<file path="src/rtl/csa_resolve_seq_if.sv">
// Operand/result handshake bundle for csa_resolve_seq.
// The master drives operands and out_ready; the slave (the resolver) drives the result side.
interface csa_resolve_seq_if #(
  parameter int Width = 24,
  parameter int Chunk = 8
);
  localparam int RW = Width + 2;

  logic             in_valid;
  logic             in_ready;
  logic [Width-1:0] in_sum;
  logic [Width-1:0] in_carry;
  logic             in_cout;
  logic             out_valid;
  logic             out_ready;
  logic [RW-1:0]    out_result;
  logic             out_ovf;

  modport master (
    output in_valid, in_sum, in_carry, in_cout, out_ready,
    input  in_ready, out_valid, out_result, out_ovf
  );

  modport slave (
    input  in_valid, in_sum, in_carry, in_cout, out_ready,
    output in_ready, out_valid, out_result, out_ovf
  );
endinterface

</file>
<file path="src/rtl/csa_resolve_seq.sv">
// Resolves a redundant sum/carry word to binary with a chunked, multi-cycle
// carry-propagate adder: Chunk bits per clock, NCHUNK compute cycles per operation.
module csa_resolve_seq #(
  parameter int Width = 24,
  parameter int Chunk = 8
) (
  input  logic               clk,
  input  logic               rst_n,
  input  logic               clear,
  csa_resolve_seq_if.slave   bus,
  output logic               busy
);
  localparam int RW     = Width + 2;
  localparam int NCHUNK = (RW + Chunk - 1) / Chunk;
  localparam int IW     = (NCHUNK > 1) ? $clog2(NCHUNK) : 1;

  typedef enum logic [1:0] {IDLE, BUSY, DONE} state_t;

  state_t          state_reg, state_next;
  logic [RW-1:0]   x_reg, y_reg;
  logic [RW-1:0]   result_reg, result_next;
  logic            carry_reg, ovf_reg, valid_reg;
  logic [IW-1:0]   idx_reg;
  logic [NCHUNK-1:0] chunk_co;
  logic            last_chunk, computing;

  assign computing  = (state_reg == BUSY);
  assign last_chunk = (idx_reg == IW'(NCHUNK - 1));

  // One adder slice per chunk; only the slice selected by idx_reg updates the result.
  // The top slice is narrower when Chunk does not divide RW, so its carry-out is the true bit RW.
  generate
    for (genvar gi = 0; gi < NCHUNK; gi++) begin : g_chunk
      localparam int LO = gi * Chunk;
      localparam int HI = ((gi + 1) * Chunk > RW) ? RW - 1 : (gi + 1) * Chunk - 1;
      localparam int W  = HI - LO + 1;

      logic [W:0] csum;
      assign csum = {1'b0, x_reg[HI:LO]} + {1'b0, y_reg[HI:LO]} + {{W{1'b0}}, carry_reg};
      assign chunk_co[gi] = csum[W];
      assign result_next[HI:LO] = (computing && idx_reg == IW'(gi)) ? csum[W-1:0]
                                                                  : result_reg[HI:LO];
    end
  endgenerate

  always_ff @(posedge clk or negedge rst_n) begin
    if (!rst_n) begin
      state_reg <= IDLE;
    end else begin
      state_reg <= state_next;
    end
  end

  always_comb begin
    state_next = state_reg;
    if (clear) begin
      state_next = IDLE;
    end else begin
      case (state_reg)
        IDLE:    if (bus.in_valid) state_next = BUSY;
        BUSY:    if (last_chunk) state_next = DONE;
        DONE:    if (bus.out_ready) state_next = IDLE;
        default: state_next = IDLE;
      endcase
    end
  end

  always_comb begin
    bus.in_ready = (state_reg == IDLE);
    busy         = (state_reg != IDLE);
  end

  always_ff @(posedge clk or negedge rst_n) begin
    if (!rst_n) begin
      x_reg      <= '0;
      y_reg      <= '0;
      result_reg <= '0;
      carry_reg  <= 1'b0;
      ovf_reg    <= 1'b0;
      valid_reg  <= 1'b0;
      idx_reg    <= '0;
    end else if (clear) begin
      carry_reg <= 1'b0;
      idx_reg   <= '0;
      valid_reg <= 1'b0;
    end else begin
      case (state_reg)
        IDLE: begin
          if (bus.in_valid) begin
            x_reg     <= {2'b00, bus.in_sum};
            y_reg     <= {bus.in_cout, bus.in_carry, 1'b0};
            carry_reg <= 1'b0;
            idx_reg   <= '0;
          end
        end
        BUSY: begin
          result_reg <= result_next;
          carry_reg  <= chunk_co[idx_reg];
          idx_reg    <= idx_reg + IW'(1);
          if (last_chunk) begin
            ovf_reg   <= chunk_co[idx_reg];
            valid_reg <= 1'b1;
          end
        end
        DONE: begin
          if (bus.out_ready) valid_reg <= 1'b0;
        end
        default: ;
      endcase
    end
  end

  assign bus.out_valid  = valid_reg;
  assign bus.out_result = result_reg;
  assign bus.out_ovf    = ovf_reg;
endmodule

</file>
<file path="src/flat_wrapper.sv">
// flat-port wrapper written by rule: the top's interface ports become plain ports
module csa_resolve_seq_flat 
#(
  parameter int Width = 24,
  parameter int Chunk = 8
)
  (clk, rst_n, clear, busy, bus_in_valid, bus_in_sum, bus_in_carry, bus_in_cout, bus_out_ready, bus_in_ready, bus_out_valid, bus_out_result, bus_out_ovf);
  csa_resolve_seq_if #(.Width(Width), .Chunk(Chunk)) bus_i ();
  input  logic clk;
  input  logic rst_n;
  input  logic clear;
  output logic busy;
  input wire logic [$bits(bus_i.in_valid)-1:0] bus_in_valid;
  input wire logic [$bits(bus_i.in_sum)-1:0] bus_in_sum;
  input wire logic [$bits(bus_i.in_carry)-1:0] bus_in_carry;
  input wire logic [$bits(bus_i.in_cout)-1:0] bus_in_cout;
  input wire logic [$bits(bus_i.out_ready)-1:0] bus_out_ready;
  output wire logic [$bits(bus_i.in_ready)-1:0] bus_in_ready;
  output wire logic [$bits(bus_i.out_valid)-1:0] bus_out_valid;
  output wire logic [$bits(bus_i.out_result)-1:0] bus_out_result;
  output wire logic [$bits(bus_i.out_ovf)-1:0] bus_out_ovf;
  assign bus_i.in_valid = bus_in_valid;
  assign bus_i.in_sum = bus_in_sum;
  assign bus_i.in_carry = bus_in_carry;
  assign bus_i.in_cout = bus_in_cout;
  assign bus_i.out_ready = bus_out_ready;
  assign bus_in_ready = bus_i.in_ready;
  assign bus_out_valid = bus_i.out_valid;
  assign bus_out_result = bus_i.out_result;
  assign bus_out_ovf = bus_i.out_ovf;
  csa_resolve_seq #(.Width(Width), .Chunk(Chunk)) u_core (.clk(clk), .rst_n(rst_n), .clear(clear), .bus(bus_i), .busy(busy));
endmodule
</file>
<file path="config.mk">
export PLATFORM = ihp-sg13g2
export DESIGN_NAME = csa_resolve_seq_flat
export DESIGN_NICKNAME = d
export VERILOG_FILES = /design/src/rtl/csa_resolve_seq_if.sv /design/src/rtl/csa_resolve_seq.sv /design/src/flat_wrapper.sv
export SDC_FILE = /design/constraint.sdc
export NUM_CORES = 1
export LEC_CHECK = 0
export ABC_AREA = 1
export BUFFER_PORTS_ARGS = -buffer_cell sg13g2_buf_2
export CAP_MARGIN = 20
export CORE_MARGIN = 24
export CORE_UTILIZATION = 29
export DETAILED_ROUTE_END_ITERATION = 10
export SYNTH_ARGS = -nofsm -noshare
export SYNTH_HDL_FRONTEND = slang
export SYNTH_SLANG_ARGS = --single-unit
export TNS_END_PERCENT = 20
</file>
<file path="constraint.sdc">
create_clock -name clk -period 1.8 [get_ports clk]
set_input_delay 0.09 -clock clk [delete_from_list [all_inputs] [get_ports clk]]
set_output_delay 0.09 -clock clk [all_outputs]
set_load 0.1 [all_outputs]
</file>
<file path="ihp-sg13g2_excerpts/config.mk">
# Excerpt of ihp-sg13g2/config.mk
# The design's config.mk overrides what is set with ?=.
export DONT_USE_CELLS += \
sg13g2_lgcp_1 \
sg13g2_sighold \
sg13g2_slgcp_1 \
sg13g2_dfrbp_2
export CORE_MARGIN ?= 17.5
export PLACE_DENSITY ?= 0.65
export MIN_ROUTING_LAYER    ?= Metal2
export MAX_ROUTING_LAYER    ?= Metal5
</file>
<file path="ihp-sg13g2_excerpts/tech.lef">
# Excerpt of ihp-sg13g2/lef/sg13g2_tech.lef
LAYER Metal2
  TYPE ROUTING ;
  DIRECTION VERTICAL ;
  PITCH 0.48 ;
  WIDTH 0.20 ;
END Metal2
LAYER Metal3
  TYPE ROUTING ;
  DIRECTION HORIZONTAL ;
  PITCH 0.42 ;
  WIDTH 0.20 ;
END Metal3
LAYER Metal4
  TYPE ROUTING ;
  DIRECTION VERTICAL ;
  PITCH 0.48 ;
  WIDTH 0.20 ;
END Metal4
LAYER Metal5
  TYPE ROUTING ;
  DIRECTION HORIZONTAL ;
  PITCH 0.42 ;
  WIDTH 0.20 ;
END Metal5
# Excerpt of ihp-sg13g2/lef/sg13g2_stdcell.lef
SITE CoreSite
  CLASS CORE ;
  SIZE 0.48 BY 3.78 ;
END CoreSite
</file>
<file path="ihp-sg13g2_excerpts/setRC.tcl">
# Excerpt of ihp-sg13g2/setRC.tcl
# Resistance in kohm and capacitance in pF, per um of wire. Final timing uses extracted values instead.
set_layer_rc -layer Metal2 -resistance 2.53519E-03 -capacitance 1.69121E-04
set_layer_rc -layer Metal3 -resistance 1.54329E-03 -capacitance 1.82832E-04
set_layer_rc -layer Metal4 -resistance 6.31424E-04 -capacitance 1.66454E-04
set_layer_rc -layer Metal5 -resistance 6.84051E-04 -capacitance 8.57431E-05
set_wire_rc -signal -resistance 2.07259E-03 -capacitance 1.73072E-04
set_wire_rc -clock -resistance 2.48603E-03 -capacitance 1.44812E-04
</file>
<file path="ihp-sg13g2_excerpts/cells.lib">
/* Excerpt of the cell library that the flow read, with its values unchanged. It holds, for a
   selection of cell families, the type with the most total area after synthesis of the first run.
   Some cells of the worst setup path after synthesis of the first run are included. Some of that
   path's arcs have their delay table, in full. Other cells, attributes and tables are omitted. */
/* ihp-sg13g2/lib/sg13g2_stdcell_typ_1p20V_25C.lib */
library (sg13g2_stdcell_typ_1p20V_25C) {
  delay_model : table_lookup;
  capacitive_load_unit (1,pf);
  leakage_power_unit : "1pW";
  time_unit : "1ns";
  voltage_unit : "1V";
  nom_temperature : 25;
  nom_voltage : 1.2;
  operating_conditions (sg13g2_stdcell_typ_1p20V_25C) {
    process : 1;
    temperature : 25;
    voltage : 1.2;
  }
  lu_table_template (TIMING_DELAY_7x7ds1) {
    variable_1 : input_net_transition;
    variable_2 : total_output_net_capacitance;
  }
  cell (sg13g2_buf_1) {
    area : 7.2576;
    pin (X) {
      direction : "output";
      function : "A";
      timing () {
        related_pin : "A";
        timing_sense : positive_unate;
        timing_type : combinational;
        cell_fall (TIMING_DELAY_7x7ds1) {
          index_1 ("0.0186, 0.0966, 0.174, 0.3294, 0.6408, 1.263, 2.5074");
          index_2 ("0.001, 0.0234, 0.039, 0.0648, 0.108, 0.18, 0.3");
          values ( \
            "0.0526983, 0.107891, 0.142774, 0.200168, 0.296146, 0.455843, 0.722237", \
            "0.0854813, 0.142136, 0.177085, 0.234525, 0.330515, 0.491617, 0.756459", \
            "0.105421, 0.163464, 0.198522, 0.256115, 0.352066, 0.511884, 0.778005", \
            "0.132725, 0.194589, 0.229552, 0.287209, 0.383192, 0.54323, 0.809102", \
            "0.16867, 0.237272, 0.27227, 0.32979, 0.425438, 0.585066, 0.851331", \
            "0.212305, 0.292907, 0.329177, 0.387075, 0.482603, 0.641712, 0.908017", \
            "0.262584, 0.362418, 0.402889, 0.463657, 0.559591, 0.719389, 0.985341" \
          );
        }
      }
    }
    pin (A) {
      direction : "input";
      capacitance : 0.00226339;
      rise_capacitance : 0.00229273;
      fall_capacitance : 0.00223405;
    }
  }
  cell (sg13g2_dfrbpq_1) {
    area : 48.9888;
    cell_leakage_power : 510.516;
    pin (Q) {
      direction : "output";
      function : "IQ";
      timing () {
        related_pin : "CLK";
        timing_sense : non_unate;
        timing_type : rising_edge;
        cell_fall (TIMING_DELAY_7x7ds1) {
          index_1 ("0.0186, 0.0966, 0.174, 0.3294, 0.6408, 1.263, 2.5074");
          index_2 ("0.001, 0.0234, 0.039, 0.0648, 0.108, 0.18, 0.3");
          values ( \
            "0.154285, 0.209118, 0.243731, 0.300859, 0.396453, 0.555453, 0.820278", \
            "0.191894, 0.246853, 0.281603, 0.338701, 0.434144, 0.593605, 0.857955", \
            "0.217177, 0.272107, 0.306819, 0.363899, 0.459339, 0.618299, 0.883161", \
            "0.253708, 0.308658, 0.343414, 0.400468, 0.495945, 0.654813, 0.919667", \
            "0.304544, 0.359502, 0.394272, 0.451322, 0.546755, 0.705678, 0.97054", \
            "0.373717, 0.428682, 0.463415, 0.520528, 0.615938, 0.774976, 1.03977", \
            "0.460282, 0.51517, 0.549932, 0.607023, 0.702482, 0.861511, 1.12629" \
          );
        }
      }
    }
    pin (CLK) {
      direction : "input";
      capacitance : 0.00276968;
      rise_capacitance : 0.00296935;
      fall_capacitance : 0.00253673;
    }
    pin (D) {
      direction : "input";
      capacitance : 0.00141962;
      rise_capacitance : 0.00140953;
      fall_capacitance : 0.00142972;
    }
    pin (RESET_B) {
      direction : "input";
      capacitance : 0.00508666;
      rise_capacitance : 0.00509659;
      fall_capacitance : 0.00507838;
    }
    ff (IQ,IQN) {
      clear : "RESET_B'";
      clocked_on : "CLK";
      next_state : "D";
    }
  }
  cell (sg13g2_mux2_1) {
    area : 18.144;
    cell_leakage_power : 246.339;
    pin (X) {
      direction : "output";
      function : "(!S*A0)+(S*A1)";
    }
    pin (A0) {
      direction : "input";
      capacitance : 0.00278055;
      rise_capacitance : 0.00282301;
      fall_capacitance : 0.00273808;
    }
    pin (A1) {
      direction : "input";
      capacitance : 0.00288461;
      rise_capacitance : 0.0029269;
      fall_capacitance : 0.00284232;
    }
    pin (S) {
      direction : "input";
      capacitance : 0.00505031;
      rise_capacitance : 0.00509659;
      fall_capacitance : 0.00500403;
    }
  }
  cell (sg13g2_nand2_2) {
    area : 10.8864;
    cell_leakage_power : 160.595;
    pin (Y) {
      direction : "output";
      function : "!(A*B)";
    }
    pin (A) {
      direction : "input";
      capacitance : 0.00559162;
      rise_capacitance : 0.00568422;
      fall_capacitance : 0.00549903;
    }
    pin (B) {
      direction : "input";
      capacitance : 0.00571313;
      rise_capacitance : 0.00595231;
      fall_capacitance : 0.00547395;
    }
  }
  cell (sg13g2_xnor2_1) {
    area : 14.5152;
    cell_leakage_power : 194.767;
    pin (Y) {
      direction : "output";
      function : "!(A^B)";
    }
    pin (A) {
      direction : "input";
      capacitance : 0.00562179;
      rise_capacitance : 0.00565498;
      fall_capacitance : 0.0055886;
    }
    pin (B) {
      direction : "input";
      capacitance : 0.00508831;
      rise_capacitance : 0.00510961;
      fall_capacitance : 0.00506701;
    }
  }
}
</file>
## Use of the excerpt's cells after synthesis of the first run

Cells by type:

| cell type | count | area (sq um) |
|---|---|---|
| dfrbpq_1 | 82 | 4017.1 |
| mux2_1 | 48 | 870.9 |
| nand2_2 | 37 | 402.8 |
| xnor2_1 | 24 | 348.4 |
| buf_1 | 10 | 72.6 |
| types not in the excerpt (16) | 165 | 1460.6 |
| all cells | 366 | 7172.3 |

## Slew, load and delay along the worst setup path after synthesis of the first run

OpenSTA, ideal clock, no wires.

- Path kind: register to register
- Launch clock arrival: 0.0000 ns

Arc by arc:

| cell type | pins | edges | input transition (ns) | load (pF) | cell delay (ns) | output arrival (ns) |
|---|---|---|---|---|---|---|
| dfrbpq_1 | CLK to Q | rise to fall | 0.0000 | 0.0118 | 0.1717 | 0.1717 |
| nor2_1 | A to Y | fall to rise | 0.0454 | 0.1089 | 0.6754 | 0.8472 |
| nand3_1 | A to Y | rise to fall | 0.8938 | 0.0022 | 0.1761 | 1.0233 |
| buf_1 | A to X | fall to fall | 0.1536 | 0.0162 | 0.1392 | 1.1625 |
| buf_1 | A to X | fall to fall | 0.0614 | 0.0500 | 0.1862 | 1.3487 |
| mux2_1 | S to X | fall to rise | 0.1596 | 0.0014 | 0.1670 | 1.5157 |

- Arrival time: 1.5157 ns
- Data required time: 1.6817 ns
- Path slack: 0.1660 ns

==> impl_metrics.sql, run 1 <==
INSERT INTO impl_metrics (metric_group, metric, value, unit) VALUES
('global_routing', 'grt_overflow_total', '0', ''),
('global_routing', 'total_routing_resource_utilization_after_global_routing', '4.597', '%'),
('die', 'initial_core_util', '30.22', '%'),
('logic_synthesis', 'synth_nets', '420', ''),
('worst_setup_path', 'r2r_cells', '20', ''),
('logic_synthesis', 'ys_warn_count', '1', ''),
('worst_setup_path', 'path_max_fanout', '4', ''),
('logic_synthesis', 'synth_top_cells_by_count', '82 x dfrbpq_1, 48 x mux2_1, 44 x nand2_1, 37 x nand2_2, 28 x nor2_1', ''),
('flow_run', 'max_cap_viol_count', '0', ''),
('run_status', 'violated_checks', 'max-fanout violations', ''),
('clock_network', 'clockRootBuffer', 'buf_8', ''),
('layout', 'diodes', '0', ''),
('sta', 'worst_slew_margin_rel', '88.11', '%'),
('clock_network', 'clock_sink_count', '82', ''),
('sta', 'tightest_slew', '298.2', 'ps'),
('logic_synthesis', 'yosys.cell_count.top_type', 'dfrbpq_1', ''),
('worst_setup_path', 'setup.worst_path.end_class', 'flop', ''),
('logic_synthesis', 'synth.lib_cells_used.distinct', '21', ''),
('clock_network', 'max-clock-path-buffers', '2', ''),
('worst_setup_path', 'r2r_setup_slack', '350', 'ps'),
('sta', 'drv_fanout', '1', ''),
('detailed_routing', 'drt-metal2-wl', '7400', 'um'),
('clock_network', 'num_cts_buffers', '17', ''),
('worst_setup_path', 'crit_required', '1980', 'ps'),
('clock_network', 'htree_num_levels', '4', ''),
('global_routing', 'first_pass_grt_wire_length', '21560', 'um'),
('clock_network', 'cts.clk_slew.worst_paths', '30', 'ps'),
('sta', 'grt_setup_unrepaired', 'no', ''),
('global_routing', 'antenna_violations_before_repair', '0', ''),
('clock_network', 'tritoncts', 'done', ''),
('sta', 'total_setup_violations_reported_at_the_end_of_the_flow', '0', ''),
('layout', 'layout-area-overhead-vs-synth', '35.01', '%'),
('logic_synthesis', 'cell_count_after_synthesis', '366', ''),
('detailed_routing', 'sum_of_metal4_wire_segment_lengths_after_detailed_routing', '117', 'um'),
('detailed_routing', 'vias_per_cell', '5.368', ''),
('sta', 'report.final.hold_viol_count', '0', ''),
('run_status', 'outcome', 'finished with violations', ''),
('layout', 'n_fill_cell', '1430', ''),
('sta', 'slew_violations', '0', ''),
('die', 'ios', '84', ''),
('place', 'port-buffer-count', '83', ''),
('worst_setup_path', 'critPathArrivalTime', '1630', 'ps'),
('logic_synthesis', 'post_syn_area', '0.007172', 'sq mm'),
('clock_network', 'cts.repair.resized', '0', ''),
('worst_setup_path', 'worst-setup-path-type', 'reg -> reg', ''),
('place', 'detailedPlacementHpwl', '11030', 'um'),
('power', 'static_leakage', '0.9550', 'uW'),
('die', 'tapCellCount', '0', ''),
('worst_setup_path', 'crit-reg2reg-launch', 'u_core.carry_reg$_DFFE_PN0P_', ''),
('detailed_routing', 'wire_length_after_detailed_routing', '13800', 'um'),
('sta', 'layout_min_cycle_time', '1448', 'ps'),
('layout', 'largest_register_ff_count', '26', ''),
('worst_setup_path', 'crit_start', 'u_core.carry_reg$_DFFE_PN0P_', ''),
('die', 'placeableCoreArea', '0.02373', 'sq mm'),
('sta', 'finalCritPeriodShare', '80.45', '%'),
('detailed_routing', 'drt_pre_antenna_iters', '4', ''),
('min_path', 'hold-path-endpoint', 'u_core.y_reg[22]$_DFFE_PN0P_', ''),
('global_routing', 'global_route.usage.metal4', '0', '%'),
('detailed_routing', 'remaining_drc_errors', '0', ''),
('global_routing', 'grtUsagemetal3', '7.673', '%'),
('logic_synthesis', 'dominantRegCellSynth', 'dfrbpq_1', ''),
('detailed_routing', 'wl_per_cell', '25.14', 'um'),
('logic_synthesis', 'yosysSeqAreaShare', '56.01', '%'),
('place', 'place.gp.congestion', '0.5144', ''),
('power', 'power_per_cell_area', '926.4', 'mW/mm^2'),
('logic_synthesis', 'synth_largest_area_cell', 'dfrbpq_1', ''),
('min_path', 'whs_path_depth', '2', ''),
('worst_setup_path', 'critPathLaunchType', 'flop', ''),
('die', 'die_area', '0.04213', 'sq mm'),
('global_routing', 'groute.layer.metal2.usage', '11.06', '%'),
('worst_setup_path', 'critical_path.reg2reg.endpoint', 'u_core.carry_reg$_DFFE_PN0P_', '');
==> cell type report <==
cell class	count	area [sq um]	share of cell area, %
Clock buffer	17	749.3	7.738
Clock inverter	14	76.20	0.7870
Inverter	15	87.09	0.8994
Multi-Input combinational cell	258	2972	30.69
Sequential cell	82	4017	41.48
Timing Repair Buffer	163	1782	18.40
==> how the worst max path moves through the flow <==
| stage | endpoint | slack, ps | depth (start not counted) |
|---|---|---|---|
| 2_1_floorplan | u_core.y_reg[15]$_DFFE_PN0P_ | 170 | 5 |
| 4_1_cts | u_core.carry_reg$_DFFE_PN0P_ | 330 | 18 |
| 5_1_grt | u_core.carry_reg$_DFFE_PN0P_ | 190 | 18 |
| 3_3_place_gp | u_core.carry_reg$_DFFE_PN0P_ | 350 | 18 |
| 6_report | u_core.carry_reg$_DFFE_PN0P_ | 350 | 20 |
| 3_5_place_dp | u_core.carry_reg$_DFFE_PN0P_ | 340 | 18 |
==> what timing repair did <==
item                                   4_1_cts  5_1_grt
setup buffers                                0        0
hold buffers                                49        0
endpoints found under the hold margin       49        0
==> metrics by stage <==
step	area, sq um	util (%)	hold slack, ps	worst slack (ps)	cells
4_1_cts	9683	40.80	0.1433	330.7	549
2_1_floorplan	7172	-	187.0	166.0	366
6_report	9683	40.80	20.25	351.9	549
3_3_place_gp	8058	33.95	272.9	352.1	469
5_1_grt	9683	40.80	16.99	194.6	549
3_5_place_dp	8058	33.95	279.7	344.6	469
==> routing by layer <==
layer,part of all wire (%),vias up
Metal5,0,-
Metal4,0.85,0
Metal3,46,25
Metal2,54,1295
Metal1,-,1627
==> critical path, cell delays in order, from the launching register on <==
cell	delay (ps)
dfrbpq_1	250
inv_4	60
o21ai_1	140
nand2_1	90
nand2_2	50
nand2_2	50
nand2_2	40
nand2_2	50
nand2_2	50
nand2_2	50
nand2_2	50
nand2_2	50
nand2_2	50
nand2_2	50
nand2_2	50
nand2_2	50
nand2_2	50
nand2_2	50
nand2_2	50
nand2_2	50
nand2_2	30
==> placed cells by master (no fill, tap or decap), types with 5 or more instances in the layout <==
cell type	synthesis	layout
buf_2	0	85
dfrbpq_1	82	82
dlygate4sd3_1	0	49
mux2_1	48	48
nand2_1	44	44
nand2_2	37	37
buf_1	10	29
nor2_1	28	28
inv_1	14	28
xnor2_1	24	24
a21oi_1	22	22
xor2_1	20	20
o21ai_1	19	19
buf_16	0	16
nand3_1	5	5
==> power breakdown <==
| group | internal (uW) | total (uW) | switching (uW) |
|---|---|---|---|
| clock | 1350 | 1950 | 599 |
| sequential | 3490 | 3850 | 366 |
| combinational | 1190 | 3160 | 1970 |
| total | 6030 | 8970 | 2940 |
==> logic make-up after synthesis <==
kind of cell | count (synthesis) | share of synthesized area (%)
xor+xnor | 44 | 8.905
mux | 48 | 12.14
buf+inv | 26 | 2.555
flops | 82 | 56.01
compound gates | 43 | 5.591
simple gates | 123 | 14.80
(Power assumes the default switching activity.)
==> run 2: changes to the inputs <==
==> constraint.sdc (replaced) <==
create_clock -name clk -period 1.2 [get_ports clk]
set_input_delay 0.06 -clock clk [delete_from_list [all_inputs] [get_ports clk]]
set_output_delay 0.06 -clock clk [all_outputs]
set_load 0.1 [all_outputs]
==> run 2 against run 1 <==
The flow finishes with violations (max-fanout violations, negative setup slack); combinational power rose by 71%; cell count rose by 13%; highest routed layer unchanged; sequential share of layout area fell by 2.6 points; largest cell class unchanged; register-to-register slack got worse by 500 ps; maximum frequency rose by 7.6%; global-route usage rose by 0.28 points.
==> impl_metrics.sql, run 2 (synthesis gave the netlist of run 1 again) <==
INSERT INTO impl_metrics (metric_group, metric, value, unit) VALUES
('clock_network', 'clock_sink_count', '82', ''),
('detailed_routing', 'vias', '3212', ''),
('layout', 'drive_gt1_share', '27.49', '%'),
('detailed_routing', 'remaining_drc_errors', '0', ''),
('die', 'fp.dieH', '205.3', 'um'),
('die', 'fp-row-count', '40', ''),
('power', 'totalPowerFinal', '14070', 'uW'),
('detailed_routing', 'drt.antenna.violating_nets', '0', ''),
('global_routing', 'grt_overflow_total', '0', ''),
('clock_network', 'tritoncts', 'done', ''),
('clock_network', 'cts.clk_slew.worst_paths', '30', 'ps'),
('worst_setup_path', 'path_max_fanout', '4', ''),
('worst_setup_path', 'worst-setup-path-type', 'reg -> reg', ''),
('die', 'ios', '84', ''),
('detailed_routing', 'wl_per_cell', '23.35', 'um'),
('detailed_routing', 'metal3WireLength', '6337', 'um'),
('global_routing', 'first_pass_grt_wire_length', '23080', 'um'),
('detailed_routing', 'drt-metal2-wl', '8137', 'um'),
('sta', 'drv_fanout', '1', ''),
('worst_setup_path', 'crit_required', '1380', 'ps'),
('worst_setup_path', 'critPathArrivalTime', '1520', 'ps'),
('sta', 'layout_min_cycle_time', '1345', 'ps'),
('detailed_routing', 'drt_pre_antenna_iters', '4', ''),
('global_routing', 'grt_pass1_vias', '3587', ''),
('die', 'initial_core_util', '30.22', '%'),
('run_status', 'violated_checks', 'max-fanout violations, negative setup slack', ''),
('place', 'place.gp.congestion', '0.5188', ''),
('detailed_routing', 'vias_per_cell', '5.164', ''),
('sta', 'worst_slew_margin_rel', '90.41', '%'),
('sta', 'tightest_slew', '240.4', 'ps'),
('sta', 'grt_setup_unrepaired', 'yes', ''),
('detailed_routing', 'wire_length_after_detailed_routing', '14520', 'um'),
('detailed_routing', 'detail_route.iter0.violations', '112', ''),
('power', 'worst_ir_drop_on_vdd', '20800', 'uV'),
('layout', 'final_cell_mix', '96 x buf_2, 85 x buf_1, 80 x dfrbpq_1', ''),
('clock_network', 'clockRootBuffer', 'buf_8', ''),
('min_path', 'min-delay-path-class', 'in -> async', ''),
('power', 'power_per_cell_area', '1362', 'mW/mm^2'),
('worst_setup_path', 'r2r_cells', '18', ''),
('layout', 'fin_nets', '664', ''),
('sta', 'total_setup_violations_reported_at_the_end_of_the_flow', '6', ''),
('flow_run', 'max_cap_viol_count', '0', ''),
('layout', 'layout-area-overhead-vs-synth', '43.99', '%'),
('sta', 'slew_violations', '0', ''),
('sta', 'finalCritPeriodShare', '112.1', '%'),
('sta', 'max_freq', '743.2', 'MHz'),
('layout', 'layout_commonest_cell', 'buf_2', ''),
('detailed_routing', 'sum_of_metal4_wire_segment_lengths_after_detailed_routing', '49', 'um'),
('clock_network', 'clk-insertion-delay-late', '300', 'ps'),
('die', 'die_w', '205.3', 'um'),
('sta', 'report.final.hold_viol_count', '0', ''),
('die', 'die_area', '0.04213', 'sq mm'),
('place', 'detailedPlacementHpwl', '11270', 'um'),
('sta', 'final_setup_skew', '10.00', 'ps'),
('worst_setup_path', 'critPathLaunchType', 'flop', ''),
('clock_network', 'htree_num_levels', '4', ''),
('run_status', 'outcome', 'finished with violations', ''),
('global_routing', 'antenna_violations_before_repair', '0', ''),
('layout', 'largest_register_ff_count', '26', ''),
('power', 'static_leakage', '0.9215', 'uW'),
('sta', 'finalHoldWorstSlack', '28.50', 'ps'),
('worst_setup_path', 'setup.worst_path.end_class', 'flop', ''),
('global_routing', 'grt_start_max_net_pins', '17', ''),
('layout', 'multi_input_area', '0.003005', 'sq mm'),
('place', 'port-buffer-count', '83', ''),
('global_routing', 'total_routing_resource_utilization_after_global_routing', '4.873', '%'),
('sta', 'timing.final.ws_setup', '-145.5', 'ps'),
('layout', 'diodes', '0', ''),
('clock_network', 'max-clock-path-buffers', '2', ''),
('clock_network', 'num_cts_buffers', '17', ''),
('layout', 'n_fill_cell', '1411', ''),
('layout', 'finish.utilization', '43.52', '%'),
('layout', 'area.sequential', '0.004021', 'sq mm'),
('die', 'placeableCoreArea', '0.02373', 'sq mm'),
('die', 'tapCellCount', '0', '');
## run 2: changes by cell type in the layout (fill, tap and decap cells not counted), sizes merged
cell         change
dlygate4sd3      +2
buf             +71
## run 2: per-stage QoR
step | cell area, sq um | cells | TNS, ps | setup slack (ps)
after floorplan | 7190 | 366 | -2683 | -94.27
after detailed placement | 8435 | 516 | -576.1 | -182.6
final | 10330 | 622 | -618.4 | -145.5
after CTS | 10240 | 617 | -780.4 | -154.9
after global placement | 8435 | 516 | -457.5 | -156.3
after global routing | 10330 | 622 | -2273 | -328.9
## run 2: layer usage
| layer | global-route usage (%) | vias up | share of wire, % |
|---|---|---|---|
| Metal1 | - | 1767 | - |
| Metal3 | 7.959 | 16 | 44 |
| Metal4 | 0 | 0 | 0.34 |
| Metal2 | 11.95 | 1429 | 56 |
| Metal5 | 0 | - | 0 |
## run 2: worst paths after layout
check | slack (ps) | endpoint | startpoint
hold reg to reg | 290 | u_core.bus.out_result[8]$_DFFE_PN0P_ | u_core.bus.out_result[8]$_DFFE_PN0P_
setup reg to reg | -150 | u_core.bus.out_ovf$_DFFE_PN0P_ | u_core.carry_reg$_DFFE_PN0P_
min in group clk | 120 | u_core.state_reg[0]$_DFFE_PN0P_ | bus_in_valid
hold / removal | 30 | u_core.bus.out_result[14]$_DFFE_PN0P_ | rst_n
setup / recovery | -150 | u_core.bus.out_ovf$_DFFE_PN0P_ | u_core.carry_reg$_DFFE_PN0P_
max in group asynchronous | 720 | u_core.bus.out_result[5]$_DFFE_PN0P_ | rst_n
## run 2: what timing repair did
action | in CTS | in global routing
cloned | 0 | 0
setup buffers | 20 | 12
endpoints found under the hold margin | 50 | 1
setup endpoints to repair | 9 | 53
pin swaps | 6 | 12
hold buffers | 50 | 1
resized for setup | 5 | 16
## run 2: layout make-up
cell class,instances,area share [%]
Clock inverter,14,0.7379
Inverter,15,0.8609
Clock buffer,17,7.256
Sequential cell,82,38.93
Timing Repair Buffer,236,23.12
Multi-Input combinational cell,258,29.09
## run 2: critical path: stages (launching register included)
cell and delay (ps):
dfrbpq_2 210, nand2_2 60, o21ai_1 120, nand2_1 90
nand2_2 50, nand2_2 50, nand2_2 40, nand2_2 50
nand2_2 40, nand2_2 50, nand2_2 40, nand2_2 50
nand2_2 50, nand2_2 60, a21oi_2 80, a21oi_2 70
nand2_2 50, nand2_2 50, nand2_2 30
## run 2: power breakdown
group          internal, uW  total [uW]  switching (uW)
Clock                  2030        2930             905
Combinational          2170        5400            3230
Sequential             5240        5730             496
Total                  9430       14100            4630
==> run 3: changes to the inputs <==
--- a/config.mk
+++ b/config.mk
@@ -11,6 +11,7 @@
 export CORE_MARGIN = 24
 export CORE_UTILIZATION = 29
 export DETAILED_ROUTE_END_ITERATION = 10
+export RECOVER_POWER = 100
 export SYNTH_ARGS = -nofsm -noshare
 export SYNTH_HDL_FRONTEND = slang
 export SYNTH_SLANG_ARGS = --single-unit
==> run 3 against run 2 <==
The run still ends with max-fanout violations, negative setup slack unresolved; register-to-register slack is essentially flat; clock skew is essentially flat; power shrank 0.80%; maximum frequency grew 0.36%; combinational power shrank 2%; cell count is the same; wire length shrank 0.30%; first-iteration DRC count grew 1.8%; critical path type unchanged; highest routed layer unchanged.
==> impl_metrics.sql, run 3 (synthesis gave the netlist of run 1 again) <==
INSERT INTO impl_metrics (metric_group, metric, value, unit) VALUES
('layout', 'layout-area-overhead-vs-synth', '42.80', '%'),
('clock_network', 'clock_sink_count', '82', ''),
('global_routing', 'antenna_violations_before_repair', '0', ''),
('power', 'p_sw', '4619', 'uW'),
('detailed_routing', 'detail_route.iter0.violations', '114', ''),
('layout', 'n_fill_cell', '1421', ''),
('place', 'placedCellCount', '516', ''),
('power', 'static_leakage', '0.9228', 'uW'),
('detailed_routing', 'drt_pre_antenna_iters', '4', ''),
('die', 'die_w', '205.3', 'um'),
('detailed_routing', 'remaining_drc_errors', '0', ''),
('worst_setup_path', 'crit-reg2reg-launch', 'u_core.carry_reg$_DFFE_PN0P_', ''),
('clock_network', 'tritoncts', 'done', ''),
('detailed_routing', 'vias', '3207', ''),
('die', 'initial_core_util', '30.22', '%'),
('die', 'ios', '84', ''),
('global_routing', 'grt_pass1_vias', '3587', ''),
('power', 'sequentialPowerShare', '41.0', '%'),
('place', 'detailedPlacementHpwl', '11270', 'um'),
('clock_network', 'cts.clk_slew.worst_paths', '30', 'ps'),
('global_routing', 'global_route.peak_usage_layer', 'Metal2', ''),
('layout', 'final_cell_count_no_fill', '622', ''),
('sta', 'report.final.hold_viol_count', '0', ''),
('die', 'fp-row-count', '40', ''),
('sta', 'max_freq', '745.9', 'MHz'),
('global_routing', 'grt_start_max_net_pins', '17', ''),
('layout', 'area.sequential', '0.004021', 'sq mm'),
('min_path', 'min-delay-path-class', 'in -> async', ''),
('worst_setup_path', 'path_max_fanout', '4', ''),
('die', 'placeableCoreArea', '0.02373', 'sq mm'),
('run_status', 'violated_checks', 'max-fanout violations, negative setup slack', ''),
('detailed_routing', 'sum_of_metal4_wire_segment_lengths_after_detailed_routing', '34', 'um'),
('global_routing', 'global_route.usage.metal4', '0', '%'),
('worst_setup_path', 'setup.worst_path.end_class', 'flop', ''),
('die', 'fp.dieH', '205.3', 'um'),
('global_routing', 'grt_overflow_total', '0', ''),
('sta', 'worst_slew_margin_rel', '81.83', '%'),
('worst_setup_path', 'critPathLaunchType', 'flop', ''),
('sta', 'layout_min_cycle_time', '1341', 'ps'),
('worst_setup_path', 'crit_required', '1380', 'ps'),
('detailed_routing', 'wire_length_after_detailed_routing', '14480', 'um'),
('place', 'dpl-instance-area', '0.008435', 'sq mm'),
('die', 'tapCellCount', '0', ''),
('power', 'power.share.combinational', '38.0', '%'),
('sta', 'finalCritPeriodShare', '111.7', '%'),
('power', 'cell_internal_pwr', '9333', 'uW'),
('power', 'power.share.clock', '21.0', '%'),
('layout', 'drive_gt1_share', '21.38', '%'),
('worst_setup_path', 'r2r_setup_slack', '-140', 'ps'),
('worst_setup_path', 'critical_path.reg2reg.endpoint', 'u_core.bus.out_ovf$_DFFE_PN0P_', ''),
('global_routing', 'grtUsagemetal3', '7.959', '%'),
('detailed_routing', 'drt.antenna.violating_nets', '0', ''),
('power', 'power.share.switching', '33.11', '%'),
('flow_run', 'max_cap_viol_count', '0', ''),
('detailed_routing', 'wl_per_cell', '23.28', 'um'),
('sta', 'totalNegativeSetupSlack', '-1028', 'ps'),
('clock_network', 'num_cts_buffers', '17', ''),
('layout', 'finish.utilization', '43.16', '%'),
('global_routing', 'groute.layer.metal2.usage', '11.95', '%'),
('worst_setup_path', 'worst-setup-path-type', 'reg -> reg', ''),
('layout', 'multi_input_area', '0.002994', 'sq mm'),
('layout', 'fin_nets', '664', ''),
('power', 'power_per_cell_area', '1362', 'mW/mm^2'),
('sta', 'tightest_slew', '455.5', 'ps'),
('clock_network', 'clk-insertion-delay-late', '300', 'ps'),
('place', 'place.gp.congestion', '0.5188', ''),
('place', 'port-buffer-count', '83', ''),
('sta', 'final_setup_skew', '10.03', 'ps'),
('sta', 'slew_violations', '0', ''),
('clock_network', 'clockRootBuffer', 'buf_8', ''),
('detailed_routing', 'drt-metal2-wl', '8073', 'um'),
('global_routing', 'total_routing_resource_utilization_after_global_routing', '4.873', '%'),
('worst_setup_path', 'r2r_cells', '18', ''),
('detailed_routing', 'metal3WireLength', '6371', 'um'),
('sta', 'grt_setup_unrepaired', 'yes', ''),
('clock_network', 'max-clock-path-buffers', '2', ''),
('die', 'die_area', '0.04213', 'sq mm'),
('worst_setup_path', 'critPathArrivalTime', '1520', 'ps'),
('power', 'worst_ir_drop_on_vdd', '50160', 'uV'),
('sta', 'total_setup_violations_reported_at_the_end_of_the_flow', '24', ''),
('layout', 'layout_commonest_cell', 'buf_1', ''),
('layout', 'largest_register_ff_count', '26', ''),
('power', 'totalPowerFinal', '13950', 'uW'),
('clock_network', 'htree_num_levels', '4', ''),
('detailed_routing', 'vias_per_cell', '5.156', ''),
('layout', 'final_design_area_no_fill', '0.01024', 'sq mm'),
('sta', 'timing.final.ws_setup', '-140.6', 'ps'),
('layout', 'final_cell_mix', '119 x buf_1, 80 x dfrbpq_1, 64 x buf_2', ''),
('layout', 'diodes', '0', ''),
('global_routing', 'first_pass_grt_wire_length', '23080', 'um'),
('run_status', 'outcome', 'finished with violations', ''),
('sta', 'drv_fanout', '1', '');
-- run 3: cell types whose count changed in the layout (fill, tap and decap cells not counted), moves of 2 or more --
cell    before  now
nor2_1      24   26
buf_4        3    1
buf_1       85  119
buf_2       96   64
nor2_2       6    4
-- run 3: repair_timing --
item                                    CTS  global route
cloned                                    0             0
setup buffers                            20            12
hold buffers                             50             1
pin swaps                                 6            12
endpoints found under the hold margin    50             1
endpoints found under the setup margin    9            53
gates resized for setup                   5            16
-- run 3: layout make-up --
type                            count  area share, %
Clock buffer                       17          7.316
Sequential cell                    82          39.26
Clock inverter                     14         0.7440
Timing Repair Buffer              236          22.60
Inverter                           15         0.8503
Multi-Input combinational cell    258          29.23
-- run 3: worst max path at each step --
stage	startpoint	endpoint	slack, ps	cells past startpoint
6_report	u_core.carry_reg$_DFFE_PN0P_	u_core.bus.out_ovf$_DFFE_PN0P_	-140	18
5_1_grt	u_core.carry_reg$_DFFE_PN0P_	u_core.bus.out_ovf$_DFFE_PN0P_	-330	18
4_1_cts	u_core.carry_reg$_DFFE_PN0P_	u_core.bus.out_ovf$_DFFE_PN0P_	-150	20
3_5_place_dp	u_core.carry_reg$_DFFE_PN0P_	u_core.carry_reg$_DFFE_PN0P_	-180	18
3_3_place_gp	u_core.carry_reg$_DFFE_PN0P_	u_core.carry_reg$_DFFE_PN0P_	-160	20
2_1_floorplan	u_core.carry_reg$_DFFE_PN0P_	u_core.bus.out_ovf$_DFFE_PN0P_	-90	19
-- run 3: metrics by stage --
stage               hold WS (ps)  worst slack (ps)
floorplan                  157.0            -94.27
global placement           244.9            -156.3
detailed placement         248.9            -182.6
CTS                        4.664            -154.9
global route               114.0            -328.9
finish                     124.0            -140.6
-- run 3: layer usage --
layer   vias up  part of all wire, %
Metal5        -                    0
Metal4        0                 0.23
Metal3       12                   44
Metal2     1430                   56
Metal1     1765                    -
-- run 3: worst max-delay path: stages, from the launching register on --
cell      delay (ps)
dfrbpq_2         210
nand2_2           60
o21ai_1          120
nand2_1           90
nand2_2           50
nand2_2           50
nand2_2           40
nand2_2           40
nand2_2           40
nand2_2           50
nand2_2           40
nand2_2           50
nand2_2           50
nand2_2           60
a21oi_2           80
a21oi_2           70
nand2_2           50
nand2_2           50
nand2_2           30
-- run 3: power by group through the flow --
stage	sequential, uW	clock, uW	combinational (uW)
after floorplan	7000	0	2560
after CTS	5750	2990	5360
after detailed placement	5770	0	5070
after global routing	5830	3110	5750
after global placement	5740	0	5030
final	5720	2930	5300
